**config.mk**
```make
export PLATFORM = asap7
export DESIGN_NAME = card_dealer
export DESIGN_NICKNAME = d
export VERILOG_FILES = /design/src/rtl/card_pkg.sv /design/src/rtl/card_decode.sv /design/src/rtl/card_dealer.sv
export SDC_FILE = /design/constraint.sdc
export NUM_CORES = 1
export LEC_CHECK = 0
export BUFFER_PORTS_ARGS = -buffer_cell BUFx2_ASAP7_75t_R
export CORE_UTILIZATION = 58
export CORNER = BC
export DETAILED_ROUTE_END_ITERATION = 16
export PLACE_DENSITY = 0.89
export REMOVE_ABC_BUFFERS = 1
export SLEW_MARGIN = 10
export SYNTH_ARGS = -nofsm -noshare
export SYNTH_HDL_FRONTEND = slang
export SYNTH_SLANG_ARGS = --single-unit
```
**constraint.sdc**
```tcl
# times in ps, capacitances in fF
create_clock -name Clock -period 240 [get_ports Clock]
set_input_delay 36 -clock Clock [delete_from_list [all_inputs] [get_ports Clock]]
set_output_delay 36 -clock Clock [all_outputs]
set_load 1 [all_outputs]
```
**src/rtl/card_pkg.sv**
```systemverilog
// Shared constants and types for the card dealer and card scoring logic.
package card_pkg;

    localparam int DECK_SIZE = 52;
    localparam int SUITS     = 4;
    localparam int RANKS     = 13;

    localparam logic [3:0] RANK_ACE  = 4'd0;
    localparam logic [3:0] RANK_KING = 4'd12;
    localparam logic [3:0] RANK_NONE = 4'd15;

    localparam logic [5:0] CARD_NONE = 6'b111111;

    typedef enum logic [1:0] {
        IDLE,
        ADDR,
        WAIT,
        OUT
    } state_t;

endpackage

```
**src/rtl/card_decode.sv**
```systemverilog
// Combinational card ID decode into suit, rank, points, ace and error flags.
module card_decode
    import card_pkg::*;
(
    input  logic [5:0] card_id,
    output logic [1:0] suit,
    output logic [3:0] rank,
    output logic [3:0] points,
    output logic       is_ace,
    output logic       card_err
);

    logic [5:0] residue;

    // Repeated subtract-13 instead of a divider
    always_comb begin
        suit     = 2'd3;
        rank     = RANK_NONE;
        points   = 4'd0;
        is_ace   = 1'b0;
        card_err = 1'b0;
        residue  = card_id;
        if (card_id >= 6'(DECK_SIZE)) begin
            card_err = 1'b1;
        end else begin
            suit = 2'd0;
            for (int s = 0; s < SUITS - 1; s++) begin
                if (residue >= 6'(RANKS)) begin
                    residue = residue - 6'(RANKS);
                    suit    = suit + 2'd1;
                end
            end
            rank   = residue[3:0];
            is_ace = (rank == RANK_ACE);
            if (is_ace)
                points = 4'd11;
            else if (rank >= 4'd10 && rank <= RANK_KING)
                points = 4'd10;
            else
                points = rank + 4'd1;
        end
    end

endmodule

```
**src/rtl/card_dealer.sv**
```systemverilog
// Deals cards from the shuffled deck RAM and decodes them for the game FSM.
// Optional AUTO_RESHUFFLE_EN adds a one-shot reshuffle_req per deck.
module card_dealer
    import card_pkg::*;
#(
    parameter int READ_LAT = 2
`ifdef AUTO_RESHUFFLE_EN
    ,
    parameter int RESHUFFLE_THRESH = 15
`endif
) (
    input  logic       Clock,
    input  logic       Reset,
    input  logic       shuffleOn,
    input  logic       new_deck,
    input  logic       deal_req,
    output logic [5:0] Address,
    input  logic [5:0] DataOut,
    output logic       card_valid,
    output logic [5:0] card_id,
    output logic [1:0] suit,
    output logic [3:0] rank,
    output logic [3:0] points,
    output logic       is_ace,
    output logic       card_err,
    output logic       deck_empty,
    output logic [5:0] cards_left,
`ifdef AUTO_RESHUFFLE_EN
    output logic       reshuffle_req,
`endif
    output logic       busy
);

    state_t     state;
    logic [5:0] ptr;
    logic [5:0] ptr_next;
    logic [1:0] cnt;
    logic       nd_pend;
    logic       apply_nd;

    logic [1:0] dec_suit;
    logic [3:0] dec_rank;
    logic [3:0] dec_points;
    logic       dec_ace;
    logic       dec_err;

    card_decode u_decode (
        .card_id  (DataOut),
        .suit     (dec_suit),
        .rank     (dec_rank),
        .points   (dec_points),
        .is_ace   (dec_ace),
        .card_err (dec_err)
    );

    assign deck_empty = (ptr == 6'(DECK_SIZE));
    assign cards_left = 6'(DECK_SIZE) - ptr;
    assign ptr_next   = deck_empty ? ptr : ptr + 6'd1;
    assign busy       = (state != IDLE);
    assign apply_nd   = new_deck || nd_pend;

    always_ff @(posedge Clock) begin
        if (Reset) begin
            state      <= IDLE;
            ptr        <= '0;
            cnt        <= '0;
            nd_pend    <= 1'b0;
            Address    <= CARD_NONE;
            card_valid <= 1'b0;
            card_id    <= '0;
            suit       <= '0;
            rank       <= '0;
            points     <= '0;
            is_ace     <= 1'b0;
            card_err   <= 1'b0;
        end else begin
            card_valid <= 1'b0;
            if (new_deck && state != IDLE)
                nd_pend <= 1'b1;
            unique case (state)
                IDLE: begin
                    if (apply_nd) begin
                        ptr     <= '0;
                        nd_pend <= 1'b0;
                    end else if (deal_req && !shuffleOn && !deck_empty) begin
                        Address <= ptr;
                        state   <= ADDR;
                    end
                end
                ADDR: begin
                    if (shuffleOn) begin
                        Address <= CARD_NONE;
                        state   <= IDLE;
                        if (apply_nd) begin
                            ptr     <= '0;
                            nd_pend <= 1'b0;
                        end
                    end else begin
                        Address <= ptr;
                        cnt     <= 2'(READ_LAT - 1);
                        state   <= WAIT;
                    end
                end
                WAIT: begin
                    if (shuffleOn) begin
                        Address <= CARD_NONE;
                        state   <= IDLE;
                        if (apply_nd) begin
                            ptr     <= '0;
                            nd_pend <= 1'b0;
                        end
                    end else if (cnt == 2'd0) begin
                        // Decode is registered alongside the raw ID
                        card_id    <= DataOut;
                        suit       <= dec_suit;
                        rank       <= dec_rank;
                        points     <= dec_points;
                        is_ace     <= dec_ace;
                        card_err   <= dec_err;
                        card_valid <= 1'b1;
                        ptr        <= ptr_next;
                        state      <= OUT;
                    end else begin
                        cnt <= cnt - 2'd1;
                    end
                end
                OUT: begin
                    Address <= CARD_NONE;
                    state   <= IDLE;
                    if (apply_nd) begin
                        ptr     <= '0;
                        nd_pend <= 1'b0;
                    end
                end
            endcase
        end
    end

`ifdef AUTO_RESHUFFLE_EN
    logic armed;
    logic capture;

    assign capture = (state == WAIT) && !shuffleOn && (cnt == 2'd0);

    // Pointer at zero means a fresh deck, so that is where the one-shot re-arms
    always_ff @(posedge Clock) begin
        if (Reset) begin
            armed         <= 1'b1;
            reshuffle_req <= 1'b0;
        end else begin
            reshuffle_req <= 1'b0;
            if (ptr == 6'd0)
                armed <= 1'b1;
            if (capture && armed &&
                (6'(DECK_SIZE) - ptr_next) <= 6'(RESHUFFLE_THRESH)) begin
                reshuffle_req <= 1'b1;
                armed         <= 1'b0;
            end
        end
    end
`endif

endmodule

```
**asap7_excerpts/config.mk**
```make
# Some lines of asap7/config.mk
# The design's config.mk overrides what is set with ?=.
export DONT_USE_CELLS          = *x1p*_ASAP7* *xp*_ASAP7*
export DONT_USE_CELLS          += SDF* ICG*
export MIN_ROUTING_LAYER       ?= M2
export MIN_CLK_ROUTING_LAYER   ?= M4
export MAX_ROUTING_LAYER       ?= M7
```
**asap7_excerpts/tech.lef**
```lef
# Some lines of asap7/lef/asap7_tech_1x_201209.lef
LAYER M2
  TYPE ROUTING ;
  DIRECTION HORIZONTAL ;
  WIDTH 0.018 ;
  PITCH 0.045 0.036 ;
END M2
LAYER M3
  TYPE ROUTING ;
  DIRECTION VERTICAL ;
  PITCH 0.036 ;
  WIDTH 0.018 ;
END M3
LAYER M4
  TYPE ROUTING ;
  DIRECTION HORIZONTAL ;
  PITCH 0.048 ;
  WIDTH 0.024 ;
END M4
LAYER M5
  TYPE ROUTING ;
  DIRECTION VERTICAL ;
  PITCH 0.048 ;
  WIDTH 0.024 ;
END M5
LAYER M6
  TYPE ROUTING ;
  DIRECTION HORIZONTAL ;
  PITCH 0.064 ;
  WIDTH 0.032 ;
END M6
LAYER M7
  TYPE ROUTING ;
  DIRECTION VERTICAL ;
  PITCH 0.064 ;
  WIDTH 0.032 ;
  TYPE ROUTING ;
  DIRECTION VERTICAL ;
END M7
# Some lines of asap7/lef/asap7sc7p5t_28_R_1x_220121a.lef
SITE asap7sc7p5t
  CLASS CORE ;
  SIZE 0.054 BY 0.270 ;
END asap7sc7p5t
```
**asap7_excerpts/setRC.tcl**
```tcl
# Some lines of asap7/setRC.tcl
# Resistance in kohm and capacitance in fF, per um of wire. Final timing uses extracted values instead.
set_layer_rc -layer M2 -resistance 4.62311E-02 -capacitance 1.84542E-01
set_layer_rc -layer M3 -resistance 3.63251E-02 -capacitance 1.53955E-01
set_layer_rc -layer M4 -resistance 2.03083E-02 -capacitance 1.89434E-01
set_layer_rc -layer M5 -resistance 1.93005E-02 -capacitance 1.71593E-01
set_layer_rc -layer M6 -resistance 1.18619E-02 -capacitance 1.76146E-01
set_layer_rc -layer M7 -resistance 1.25311E-02 -capacitance 1.47030E-01
set_wire_rc -signal -resistance 3.23151E-02 -capacitance 1.73323E-01
set_wire_rc -clock -resistance 5.13971E-02 -capacitance 1.44549E-01
```
**asap7_excerpts/cells.lib**
```liberty
/* Parts of the Liberty data used for synthesis and timing (excerpt, values as in the source). It
   holds, for a selection of cell families, the type with the most total area after synthesis of the
   first run. It also covers part of the worst setup path after layout of the first run. Some of
   that path's arcs have their delay table, in full. All files have the units and conditions of the
   first. Everything else is left out. */
/* asap7/lib/NLDM/asap7sc7p5t_AO_RVT_FF_nldm_211120.lib.gz */
library (asap7sc7p5t_AO_RVT_FF_nldm_211120) {
  delay_model : table_lookup;
  capacitive_load_unit (1,ff);
  leakage_power_unit : "1pW";
  time_unit : "1ps";
  voltage_unit : "1V";
  input_threshold_pct_fall : 50;
  input_threshold_pct_rise : 50;
  nom_temperature : 0;
  nom_voltage : 0.77;
  output_threshold_pct_fall : 50;
  output_threshold_pct_rise : 50;
  slew_lower_threshold_pct_fall : 10;
  slew_lower_threshold_pct_rise : 10;
  slew_upper_threshold_pct_fall : 90;
  slew_upper_threshold_pct_rise : 90;
  operating_conditions (PVT_0P77V_0C) {
    process : 1;
    temperature : 0;
    voltage : 0.77;
  }
  cell (AO21x1_ASAP7_75t_R) {
    area : 0.08748;
    leakage_power () {
      value : 82.0151;
    }
    pin (Y) {
      direction : output;
      function : "(A1 * A2) + (B)";
    }
    pin (A1) {
      direction : input;
      capacitance : 0.620008;
      rise_capacitance : 0.620008;
      fall_capacitance : 0.611597;
    }
    pin (A2) {
      direction : input;
      capacitance : 0.634173;
      rise_capacitance : 0.634173;
      fall_capacitance : 0.634001;
    }
    pin (B) {
      direction : input;
      capacitance : 0.634463;
      rise_capacitance : 0.626818;
      fall_capacitance : 0.634463;
    }
  }
}
/* asap7/lib/NLDM/asap7sc7p5t_INVBUF_RVT_FF_nldm_220122.lib.gz */
library (asap7sc7p5t_INVBUF_RVT_FF_nldm_211120) {
  lu_table_template (delay_template_7x7_x1) {
    variable_1 : input_net_transition;
    variable_2 : total_output_net_capacitance;
  }
  cell (BUFx3_ASAP7_75t_R) {
    area : 0.08748;
    pin (Y) {
      direction : output;
      function : "A";
      timing () {
        related_pin : "A";
        timing_sense : positive_unate;
        timing_type : combinational;
        cell_rise (delay_template_7x7_x1) {
          index_1 ("5, 10, 20, 40, 80, 160, 320");
          index_2 ("1.44, 2.88, 5.76, 11.52, 23.04, 46.08, 92.16");
          values ( \
            "11.5991, 13.2707, 16.1685, 21.4832, 31.7658, 52.1587, 92.8633", \
            "13.1278, 14.7776, 17.6644, 22.9715, 33.2555, 53.6453, 94.3518", \
            "15.8255, 17.495, 20.3944, 25.6585, 35.9459, 56.3511, 97.0527", \
            "19.397, 21.1285, 24.0605, 29.4169, 39.6587, 60.0748, 100.767", \
            "24.01, 25.8579, 28.8689, 34.2457, 44.549, 64.9698, 105.804", \
            "29.7434, 31.8028, 35.0564, 40.4207, 50.6544, 71.1613, 111.883", \
            "36.184, 38.5544, 42.1955, 48.0169, 58.3653, 78.6883, 119.356" \
          );
        }
      }
    }
    pin (A) {
      direction : input;
      capacitance : 0.693513;
      rise_capacitance : 0.693366;
      fall_capacitance : 0.693513;
    }
  }
  cell (INVx1_ASAP7_75t_R) {
    area : 0.04374;
    leakage_power () {
      value : 32.6162;
    }
    pin (Y) {
      direction : output;
      function : "!A";
    }
    pin (A) {
      direction : input;
      capacitance : 0.683716;
      rise_capacitance : 0.683678;
      fall_capacitance : 0.683716;
    }
  }
}
/* asap7/lib/NLDM/asap7sc7p5t_OA_RVT_FF_nldm_211120.lib.gz */
library (asap7sc7p5t_OA_RVT_FF_nldm_211120) {
  cell (OA211x2_ASAP7_75t_R) {
    area : 0.11664;
    leakage_power () {
      value : 109.87;
    }
    pin (Y) {
      direction : output;
      function : "(A1 * B * C) + (A2 * B * C)";
    }
    pin (A1) {
      direction : input;
      capacitance : 0.541166;
      rise_capacitance : 0.536639;
      fall_capacitance : 0.541166;
    }
    pin (A2) {
      direction : input;
      capacitance : 0.570419;
      rise_capacitance : 0.570067;
      fall_capacitance : 0.570419;
    }
    pin (B) {
      direction : input;
      capacitance : 0.437017;
      rise_capacitance : 0.437017;
      fall_capacitance : 0.430291;
    }
    pin (C) {
      direction : input;
      capacitance : 0.447261;
      rise_capacitance : 0.447261;
      fall_capacitance : 0.439142;
    }
  }
}
/* asap7/lib/NLDM/asap7sc7p5t_SIMPLE_RVT_FF_nldm_211120.lib.gz */
library (asap7sc7p5t_SIMPLE_RVT_FF_nldm_250407) {
  lu_table_template (delay_template_7x7) {
    variable_1 : input_net_transition;
    variable_2 : total_output_net_capacitance;
  }
  cell (AND2x2_ASAP7_75t_R) {
    area : 0.08748;
    pin (Y) {
      direction : output;
      function : "(A * B)";
      timing () {
        related_pin : "B";
        timing_sense : positive_unate;
        timing_type : combinational;
        cell_rise (delay_template_7x7) {
          index_1 ("5, 10, 20, 40, 80, 160, 320");
          index_2 ("1.44, 2.88, 5.76, 11.52, 23.04, 46.08, 92.16");
          values ( \
            "14.5526, 17.064, 21.3821, 29.3052, 44.6323, 75.0805, 135.871", \
            "16.0074, 18.5079, 22.8394, 30.7643, 46.0984, 76.553, 137.348", \
            "18.674, 21.1732, 25.5252, 33.439, 48.7714, 79.2408, 140.036", \
            "22.2, 24.7497, 29.1523, 37.1895, 52.5519, 83.0027, 143.811", \
            "26.787, 29.3834, 33.8191, 41.8233, 57.2419, 87.7866, 148.593", \
            "32.2677, 35.0826, 39.6322, 47.6557, 62.9111, 93.4601, 154.605", \
            "38.3376, 41.5458, 46.4652, 54.6509, 69.957, 100.328, 161.188" \
          );
        }
      }
    }
    pin (A) {
      direction : input;
      capacitance : 0.565527;
      rise_capacitance : 0.565527;
      fall_capacitance : 0.554236;
    }
    pin (B) {
      direction : input;
      capacitance : 0.577011;
      rise_capacitance : 0.576139;
      fall_capacitance : 0.577011;
    }
  }
  cell (OR3x1_ASAP7_75t_R) {
    area : 0.08748;
    cell_leakage_power : 72.8067;
    leakage_power () {
      value : 72.8067;
    }
    pin (Y) {
      direction : output;
      function : "(A) + (B) + (C)";
    }
    pin (A) {
      direction : input;
      capacitance : 0.653695;
      rise_capacitance : 0.653695;
      fall_capacitance : 0.652467;
    }
    pin (B) {
      direction : input;
      capacitance : 0.613187;
      rise_capacitance : 0.60146;
      fall_capacitance : 0.613187;
    }
    pin (C) {
      direction : input;
      capacitance : 0.646268;
      rise_capacitance : 0.633163;
      fall_capacitance : 0.646268;
    }
  }
}
/* asap7/lib/NLDM/asap7sc7p5t_SEQ_RVT_FF_nldm_220123.lib */
library (asap7sc7p5t_SEQ_RVT_FF_nldm_220123) {
  lu_table_template (delay_template_7x7) {
    variable_1 : input_net_transition;
    variable_2 : total_output_net_capacitance;
  }
  cell (DFFHQNx1_ASAP7_75t_R) {
    area : 0.2916;
    leakage_power () {
      value : 150.698;
    }
    pin (QN) {
      direction : output;
      function : "IQN";
      timing () {
        related_pin : "CLK";
        timing_sense : non_unate;
        timing_type : rising_edge;
        cell_rise (delay_template_7x7) {
          index_1 ("5, 10, 20, 40, 80, 160, 320");
          index_2 ("0.72, 1.44, 2.88, 5.76, 11.52, 23.04, 46.08");
          values ( \
            "33.7549, 37.0862, 42.5329, 51.6495, 67.6078, 98.0141, 158.312", \
            "35.3278, 38.6193, 44.0722, 53.2093, 69.1807, 99.5755, 159.863", \
            "37.8917, 41.225, 46.6707, 55.7888, 71.7458, 102.15, 162.447", \
            "41.5975, 44.9369, 50.3807, 59.4977, 75.4545, 105.863, 166.15", \
            "46.4214, 49.7606, 55.2055, 64.3239, 80.2705, 110.691, 170.977", \
            "52.6827, 56.0193, 61.4665, 70.5944, 86.5556, 116.977, 177.287", \
            "60.1412, 63.481, 68.9239, 78.0464, 94.0076, 124.42, 184.711" \
          );
        }
      }
    }
    pin (CLK) {
      direction : input;
      capacitance : 0.52201;
      rise_capacitance : 0.517449;
      fall_capacitance : 0.52201;
    }
    pin (D) {
      direction : input;
      capacitance : 0.62135;
      rise_capacitance : 0.62135;
      fall_capacitance : 0.619256;
    }
    ff (IQN,IQNN) {
      clocked_on : "CLK";
      next_state : "!D";
    }
  }
}
```
---- The excerpt's cells in the synthesized netlist of the first run ----
instances and area
  cell type         count  area (um^2)
  DFFHQNx1          36     10.498
  AO21x1            31     2.712
  OA211x2           19     2.216
  INVx1             49     2.143
  OR3x1             22     1.925
  AND2x2            19     1.662
  BUFx3             6      0.525
  other types (29)  139    14.813
  total             321    36.494

---- Slew, load and delay along the final worst setup path of the first run ----
Loads are pin plus wire capacitance. Wire resistance can move a delay away from a plain table lookup.
launch
  path kind ............................... register -> output
  clock arrival at the launching flip-flop .. 37.4 ps
arcs
  cell type  pins       edge in and out  input wire delay (ps)  input transition (ps)  fanout  load capacitance (fF)  arc delay (ps)
  DFFHQNx1   CLK to QN  rise to rise     0.0                    24.8                   2       1.37                   41.7
  BUFx3      A to Y     rise to rise     0.1                    16.7                   7       5.65                   19.3
  AO21x1     A1 to Y    rise to rise     0.4                    14.8                   3       2.50                   19.1
  AND2x2     B to Y     rise to rise     0.1                    18.3                   1       1.10                   17.6
  XNOR2x2    B to Y     rise to fall     0.1                    7.9                    1       0.60                   23.7
  BUFx2      A to Y     fall to fall     0.0                    6.8                    1       1.18                   13.6
end of the path
  arrival ................................. 173.3 ps
  required time ........................... 204.0 ps
  path slack .............................. 30.7 ps

==> metrics, run 1 <==
outcome finished, final reports clean; Fin. Hold Viols 0; count of unique library cells instantiated by Yosys 36; WL per Instance 1.64 um; maximum number of pins on one net before global-route repair 22; switching pwr 0.149 mW; number of nets still failing antenna checks after routing 0; worst vdd ir 3.51 mV; grt total ovfl 0; worst-path cell chain BUFx3 > AO21x1 > AND2x2 > XNOR2x2 > BUFx2; final clock skew 3.28 ps; core box area 61.7 um2; Slew headroom 70.3%; setup slack of the worst register-to-register path 34 ps; endpoint of the most critical register-to-register path ptr[0]; yosys synthesis warning count 1; Total GRT Usage 8.99%; post-route design area 41.6 um2; filler instances 338; most repeated cell in the gate-level netlist after synthesis INVx1; switching part of the total 27.4%; part of the cycle the worst path needs 87.2%; clock slew at the register clock pins of the worst setup and hold paths 25 ps; Area Overhead vs Synth 14.1%; kind of start point of the critical path flop; last weighted congestion value of the routability-driven placer 0.563; final hold slack 25.4 ps; wire length of the first global-routing pass 1.17 mm; leakage power summed over all cells 28.1 nW; clock network latency to the later pin of the worst-skew pair 38 ps; First-pass DRT Iterations 4; total placed instance area 40.7 um2; overall die area 98.6 um2; Hold WC Path Type in2reg; hold depth 2; final-report setup violation count 0; number of standard-cell rows in the floorplan 29; diodes inserted 0; number of buffers on the longest clock path 2; total wire length 697 um; detailed-route vias per instance 6.85; residual DRC count 0; CTS HTree Levels 2; cell count after synthesis 321; Post-CTS Repair Setup Buffers 0; Primary FF master, synth DFFHQNx1; synthesized area per cell 0.114 um2; synthesized area 36.5 um2; HPWL after detailed placement 544 um; power share of the sequential group 44.3%; sink of the worst hold path cnt[1]; PortBufs 43; horizontal die dimension 9.93 um; number of storage elements in the synthesis netlist 36; post-route non-filler standard cell count 424; hold buffer count at cts 0; Synth top cells by count 49 x INVx1, 36 x DFFHQNx1, 31 x AO21x1; TritonCTS clock tree built; power density over cell area 13,100 nW/um2; Crit path arrival time 173 ps; largest driver fanout on the critical path 7; Max Cap Viol 0; share of power burned in the clock network 31.4%; Total Negative Setup Slacks 0 ps; number of placed I/O pins 44; drt first-iter violations 105; min cycle time layout 209 ps; crit path setup slack, layout 30.7 ps; combinational fraction of design power 24.3%; cell accounting for the most synthesized area DFFHQNx1; origin of the critical flop-to-flop path state[1]; number of buffers added by the clock tree synthesis step 5; y dimension of the die 9.93 um; largest incremental delay on the critical path 42 ps; Yosys top cell area share 28.8%; final number of max-transition violations 0; Post-synth ARST share 0%; total number of vias 2,903; Layout Nets 376; Worst Reg-to-Reg Cells 8; Util after Layout 67.4%; part of the Yosys area used for sequential elements 28.8%; cts repair resizes 0; Critical Path RT 204 ps; clock tree root buffer cell BUFx2; Slew @ Worst Pin 95.0 ps; top area cells in the synthesized netlist DFFHQNx1 29%, AO21x1 7.4%, OA211x2 6.1%; overall power after layout 0.544 mW; Crit Path Category reg2out; endpoint kind of the worst setup timing path primary output; internal portion of total power 0.395 mW; worst slack after detailed placement 10.0 ps; initial cell density of the core 59.1%; unrepaired setup endpoints after global routing no; number of placed instances with taps included 416; beginning of the worst hold path shuffleOn; clock sink count 36; fraction of final layout cells sized beyond drive strength 1 38.8%; number of global-route vias before repair 2,804; Peak Freq 4.78 GHz; cell with the biggest individual delay on the critical path DFFHQNx1
[routing by layer]
| metal | wire (um) | GRT usage [%] |
|---|---|---|
| M2 | 226 | 18.0 |
| M3 | 373 | 20.3 |
| M4 | 71 | 1.78 |
| M5 | 26 | 3.15 |
| M6 | 0 | 0 |
| M7 | 0 | 0 |
[critical path, delay by kind of cell, from the launching register on]
family          cells  cell delay [ps]
xor+xnor            1               24
flops               1               42
compound gates      1               19
simple gates        1               18
buf+inv             2               33
[cells in the final DEF (no fill, tap or decap), drive strengths merged]
cell type / instances
XOR2: 2
XNOR2: 6
OR2: 15
NAND2: 20
OR5: 1
AOI211: 2
AND5: 2
AO21: 32
INV: 51
OA31: 1
AO22: 2
OR4: 7
OA21: 11
OR3: 22
AND3: 13
OAI21: 7
OA211: 19
BUF: 67
AOI21: 3
AOI221: 1
AO221: 3
NOR2: 14
AO32: 4
AND4: 4
AND2: 19
DFFHQN: 36
OAI22: 2
[area by class of cell]
type | count | area, um2 | area share (%)
Multi-Input combinational cell | 212 | 21.5 | 51.7
Clock buffer | 8 | 0.948 | 2.28
Timing Repair Buffer | 59 | 4.71 | 11.3
Tap cell | 58 | 1.69 | 4.06
Inverter | 51 | 2.26 | 5.43
Sequential cell | 36 | 10.5 | 25.2
[power groups by stage]
stage | logic, mW | clock network, mW | registers [mW]
after floorplan | 0.0882 | 0 | 0.251
after global placement | 0.130 | 0 | 0.250
after detailed placement | 0.132 | 0 | 0.251
after CTS | 0.132 | 0.172 | 0.241
after global routing | 0.138 | 0.179 | 0.242
final | 0.132 | 0.171 | 0.241
[cells by family (layout without fill, tap and decap cells)]
| logic type | after synthesis | in the layout | synth area share [%] |
|---|---|---|---|
| AOI/OAI and AO/OA | 87 | 87 | 26.2 |
| xor gates and xnor gates | 8 | 8 | 3.60 |
| buffers and inverters | 73 | 118 | 12.3 |
| DFF | 36 | 36 | 28.8 |
| and+or+nand+nor | 117 | 117 | 29.2 |
[registers in the layout (all words and copies together), names as in the netlist]
| signal | flops |
|---|---|
| suit | 2 |
| nd_pend | 1 |
| cnt | 2 |
| card_valid | 1 |
| Address | 6 |
| rank | 4 |
| state | 2 |
| is_ace | 1 |
| ptr | 6 |
| points | 4 |
| card_id | 6 |
| card_err | 1 |
[how the worst max path moves through the flow]
stage / start / end / slack, ps
after floorplan: state[1] / ptr[0] / -18
after global placement: DataOut[1] / points[2] / 15
after detailed placement: DataOut[1] / points[2] / 10
after CTS: ptr[0] / cards_left[4] / 30
after global routing: ptr[0] / cards_left[5] / 23
final: ptr[0] / cards_left[4] / 31
Note: power is estimated with default switching activity, not from simulation.
==> inputs of run 2 (changes only) <==
CORE_UTILIZATION = 26   (was 58)
PLACE_DENSITY = 0.52   (was 0.89)
==> run 2 against run 1 <==
  * Register-to-register slack is essentially flat
  * Sequential cell count stayed put
  * Combinational power about the same
  * Total power is 4.2% lower
  * Design area grew 1.8%
  * Critical endpoint unchanged
  * Highest routed layer unchanged
==> metrics, run 2 (same netlist as run 1, synthesis figures left out) <==
Critical Path RT 204 ps; PortBufs 43; Total GRT Usage 4.80%; Layout Nets 377; horizontal die dimension 13.8 um; outcome finished, final reports clean; HPWL after detailed placement 599 um; number of standard-cell rows in the floorplan 43; share of power burned in the clock network 27.9%; y dimension of the die 13.8 um; overall power after layout 0.521 mW; CTS HTree Levels 2; diodes inserted 0; TritonCTS clock tree built; endpoint kind of the worst setup timing path primary output; Hold WC Path Type in2reg; final-report setup violation count 0; switching pwr 0.148 mW; Worst path top cell family by delay flip-flops; number of buffers added by the clock tree synthesis step 5; Crit Path Category reg2out; number of buffers on the longest clock path 2; min cycle time layout 212 ps; last weighted congestion value of the routability-driven placer 0.520; cts repair resizes 0; largest driver fanout on the critical path 7; most frequent cells in the layout 49 x INVx1, 43 x BUFx2, 36 x DFFHQNx1; drt first-iter violations 49; power density over cell area 12,300 nW/um2; worst vdd ir 2.47 mV; Worst path depth 5; maximum number of pins on one net before global-route repair 22; leakage power summed over all cells 28.0 nW; worst-path cell chain BUFx3 > AO21x1 > AND2x2 > XNOR2x2 > BUFx2; Slew headroom 69.5%; combinational fraction of design power 25.6%; buffers and inverters on the worst path 2; most common cell after layout, fill and taps aside INVx1; internal portion of total power 0.373 mW; grt total ovfl 0; total wire length 763 um; detailed-route vias per instance 6.26; kind of start point of the critical path flop; wire length of the first global-routing pass 1.23 mm; Slew @ Worst Pin 97.5 ps; initial cell density of the core 26.7%; Regs by FF count Address (6), card_id (6), ptr (6); Post-CTS Repair Setup Buffers 0; Area Overhead vs Synth 16.1%; Peak Freq 4.73 GHz; clock sink count 36; number of placed I/O pins 44; cell with the biggest individual delay on the critical path DFFHQNx1; power share of the sequential group 46.4%; hold buffer count at cts 0; Crit path arrival time 176 ps; clock network latency to the later pin of the worst-skew pair 41 ps; fraction of final layout cells sized beyond drive strength 1 38.8%; clock slew at the register clock pins of the worst setup and hold paths 17 ps; part of the cycle the worst path needs 88.1%; total number of vias 2,831; final number of max-transition violations 0; Fin. Hold Viols 0; unrepaired setup endpoints after global routing no; largest incremental delay on the critical path 40 ps; filler instances 684; switching part of the total 28.4%; number of nets still failing antenna checks after routing 0; hold depth 2; First-pass DRT Iterations 2; Total Negative Setup Slacks 0 ps; Max Cap Viol 0; Worst Reg-to-Reg Cells 7; overall die area 192 um2; final clock skew 2.49 ps; number of global-route vias before repair 2,642; Util after Layout 31.0%; WL per Instance 1.69 um; residual DRC count 0; clock tree root buffer cell BUFx4; core box area 137 um2
[run 2: cell types whose count changed in the layout (fill, tap and decap cells not counted)]
cell and change:
BUFx4f +1, BUFx6f +1, BUFx12 -2, BUFx2 -5, BUFx4 +5
[run 2: worst paths after layout]
check	start	endpoint	slack (ps)
setup / recovery	ptr[0]	cards_left[4]	28
hold / removal	shuffleOn	cnt[1]	22
setup reg to reg	state[1]	points[0]	34
hold reg to reg	rank[3]	rank[3]	41
[run 2: cell type report]
cell class | instances | area, um2 | share of cell area [%]
Clock buffer | 7 | 0.744 | 1.75
Inverter | 51 | 2.26 | 5.33
Multi-Input combinational cell | 212 | 21.5 | 50.8
Sequential cell | 36 | 10.5 | 24.8
Tap cell | 86 | 2.51 | 5.92
Timing Repair Buffer | 60 | 4.86 | 11.5
[run 2: per-stage QoR]
stage               instance area [um2]  setup slack, ps  instances  hold slack (ps)
floorplan                          34.3            -18.1        299             30.7
global placement                   41.6             18.0        445             40.7
detailed placement                 41.6             17.1        445             40.7
CTS                                42.4             27.6        452             21.7
global route                       42.4             23.0        452             21.1
finish                             42.4             28.5        452             21.8
[run 2: metal layers]
layer | share of wire [%] | global-route usage, % | wire [um] | vias up
M1 | - | - | - | 1170
M2 | 44 | 11.3 | 332 | 1525
M3 | 48 | 9.71 | 370 | 111
M4 | 6.2 | 1.32 | 47 | 25
M5 | 1.4 | 0.946 | 11 | 0
M6 | 0 | 0 | 0 | 0
M7 | 0 | 0 | 0 | -
[run 2: worst register-to-register path, delay by kind of cell (launching register included)]
kind / cells / stage delay, ps
simple gates: 5 / 132
flops: 1 / 39
buf+inv: 1 / 14
compound gates: 1 / 13
[run 2: power groups by stage]
stage | Clock (mW) | Combinational [mW] | Sequential (mW)
4_1_cts | 0.149 | 0.134 | 0.242
3_5_place_dp | 0 | 0.134 | 0.250
3_3_place_gp | 0 | 0.134 | 0.250
5_1_grt | 0.155 | 0.140 | 0.242
6_report | 0.146 | 0.134 | 0.242
2_1_floorplan | 0 | 0.0882 | 0.251
==> inputs of run 3 (changes only) <==
BUFFER_PORTS_ARGS = unset   (was -buffer_cell BUFx2_ASAP7_75t_R)
DONT_BUFFER_PORTS = 1   (was unset)
PLACE_DENSITY = 0.49   (was 0.52)
==> run 3 against run 2 <==
  * Die area stayed put
  * First-iteration DRC count is 16% higher
  * Clock power is 9% higher
  * Total power is 3.7% lower
  * Clock-buffer cell count stayed put
  * Global-route usage is 0.14 points higher
  * Routed wire length is 3.3% higher
  * Sequential cell count stayed put
  * Combinational power is 25% lower
==> metrics, run 3 (same netlist as run 1, synthesis figures left out) <==
grt total ovfl 0; cts repair resizes 0; setup slack of the worst register-to-register path 37 ps; number of buffers added by the clock tree synthesis step 5; total length of routed M3 wires 372 um; Regs by FF count Address (6), card_id (6), ptr (6); Max Cap Viol 0; worst vdd ir 2.25 mV; Total Negative Setup Slacks 0 ps; sum of routed wire segments on M2 326 um; WL per Instance 1.97 um; M2 Usage GRT 11.5%; origin of the critical flop-to-flop path state[1]; most common cell after layout, fill and taps aside INVx1; leakage power summed over all cells 24.4 nW; hold depth 1; CTS HTree Levels 2; fraction of final layout cells sized beyond drive strength 1 28.7%; TritonCTS clock tree built; Total GRT Usage 4.95%; final number of max-transition violations 0; part of the cycle the worst path needs 84.8%; worst-path cell chain INVx1 > NAND2x1 > OR4x1 > OR3x1 > OR2x2 > OR3x1 > AOI21x1; Peak Freq 4.92 GHz; number of nets still failing antenna checks after routing 0; overall die area 192 um2; residual DRC count 0; clock slew at the register clock pins of the worst setup and hold paths 16 ps; Slew @ Worst Pin 94.9 ps; Worst Reg-to-Reg Cells 7; timing startpoint of the critical path state[1]; total number of vias 2,704; Area Overhead vs Synth 4.87%; Crit path arrival time 234 ps; total placed instance area 37.3 um2; clock sink count 36; largest driver fanout on the critical path 6; cell repeated most along the worst path OR3x1; global routing M3 resource utilization 9.82%; final hold slack 4.06 ps; number of placed I/O pins 44; final-report setup violation count 0; filler instances 668; worst slack after detailed placement 30.9 ps; number of standard-cell rows in the floorplan 43; crit path setup slack, layout 36.6 ps; power density over cell area 13,100 nW/um2; kind of start point of the critical path flop; Crit Path Category reg2reg; initial cell density of the core 26.7%; last weighted congestion value of the routability-driven placer 0.526; Layout Nets 325; diodes inserted 0; clock tree root buffer cell BUFx4; M4 Resource Use GR 1.75%; endpoint of the most critical register-to-register path ptr[4]; final clock skew 2.44 ps; HPWL after detailed placement 574 um; beginning of the worst hold path shuffleOn; min cycle time layout 203 ps; routed length on M4 70 um; multi-input combinational cell area 21.5 um2; wire length of the first global-routing pass 1.24 mm; drt first-iter violations 57; number of buffers on the longest clock path 2; largest incremental delay on the critical path 42 ps; cell with the biggest individual delay on the critical path OR4x1; number of global-route vias before repair 2,420; core box area 137 um2; y dimension of the die 13.8 um; unrepaired setup endpoints after global routing no; post-route design area 38.3 um2; sink of the worst hold path cnt[1]; PortBufs 0; Slew headroom 70.3%; maximum number of pins on one net before global-route repair 27; Critical Path RT 271 ps; Fin. Hold Viols 0; most frequent cells in the layout 49 x INVx1, 36 x DFFHQNx1, 31 x AO21x1; outcome finished, final reports clean; total area of sequential cells 10.5 um2; detailed-route vias per instance 6.76; clock network latency to the later pin of the worst-skew pair 41 ps; endpoint kind of the worst setup timing path flop; total wire length 788 um; First-pass DRT Iterations 2; layer with the highest usage M2; Hold WC Path Type in2reg; horizontal die dimension 13.8 um
run 3: cell types whose count changed in the layout (fill, tap and decap cells not counted):
cell / previous run / this run
BUFx2: 43 / 3
BUFx12: 0 / 1
BUFx3: 13 / 6
BUFx4f: 2 / 0
BUFx6f: 4 / 0
run 3: metrics by stage:
stage          total power [mW]  util, %  std cells
3_5_place_dp              0.349     27.3        391
5_1_grt                   0.517     28.0        400
4_1_cts                   0.506     28.0        400
2_1_floorplan             0.339        -        299
3_3_place_gp              0.349     27.3        391
6_report                  0.502     28.0        400
run 3: report_power, final:
part | switching, mW | internal, mW | leakage (nW) | total [mW]
sequential | 0.00356 | 0.238 | 5.74 | 0.242
clock | 0.0761 | 0.0833 | 0.652 | 0.159
combinational | 0.0498 | 0.0507 | 18.0 | 0.100
total | 0.129 | 0.372 | 24.4 | 0.502
run 3: repair_timing:
item	4_1_cts	5_1_grt
hold endpoints to repair	13	0
setup buffers	0	0
hold buffers	2	0
run 3: how the worst max path moves through the flow:
| stage | depth (start not counted) | slack (ps) | end |
|---|---|---|---|
| after global placement | 7 | 36 | points[0] |
| after detailed placement | 7 | 31 | points[0] |
| after global routing | 8 | 27 | ptr[0] |
| after CTS | 7 | 35 | ptr[4] |
| final | 7 | 37 | ptr[4] |
| after floorplan | 7 | -18 | ptr[0] |
run 3: area by class of cell:
type,count,area share [%]
flip-flops and latches,36,27.4
clock buffers,7,2.13
repair buffers,8,1.75
well taps,86,6.55
inverters,51,5.90
multi-input cells,212,56.2
run 3: per-layer routing:
| metal | up-vias | share of wire (%) |
|---|---|---|
| M1 | 1066 | - |
| M2 | 1489 | 41 |
| M3 | 126 | 47 |
| M4 | 23 | 8.9 |
| M5 | 0 | 2.3 |
| M6 | 0 | 0 |
| M7 | - | 0 |
run 3: critical path, delay by kind of cell (launching register included):
kind | cells | cell delay [ps]
and+or+nand+nor | 5 | 130
DFF | 1 | 39
buffers and inverters | 1 | 14
AOI/OAI and AO/OA | 1 | 9
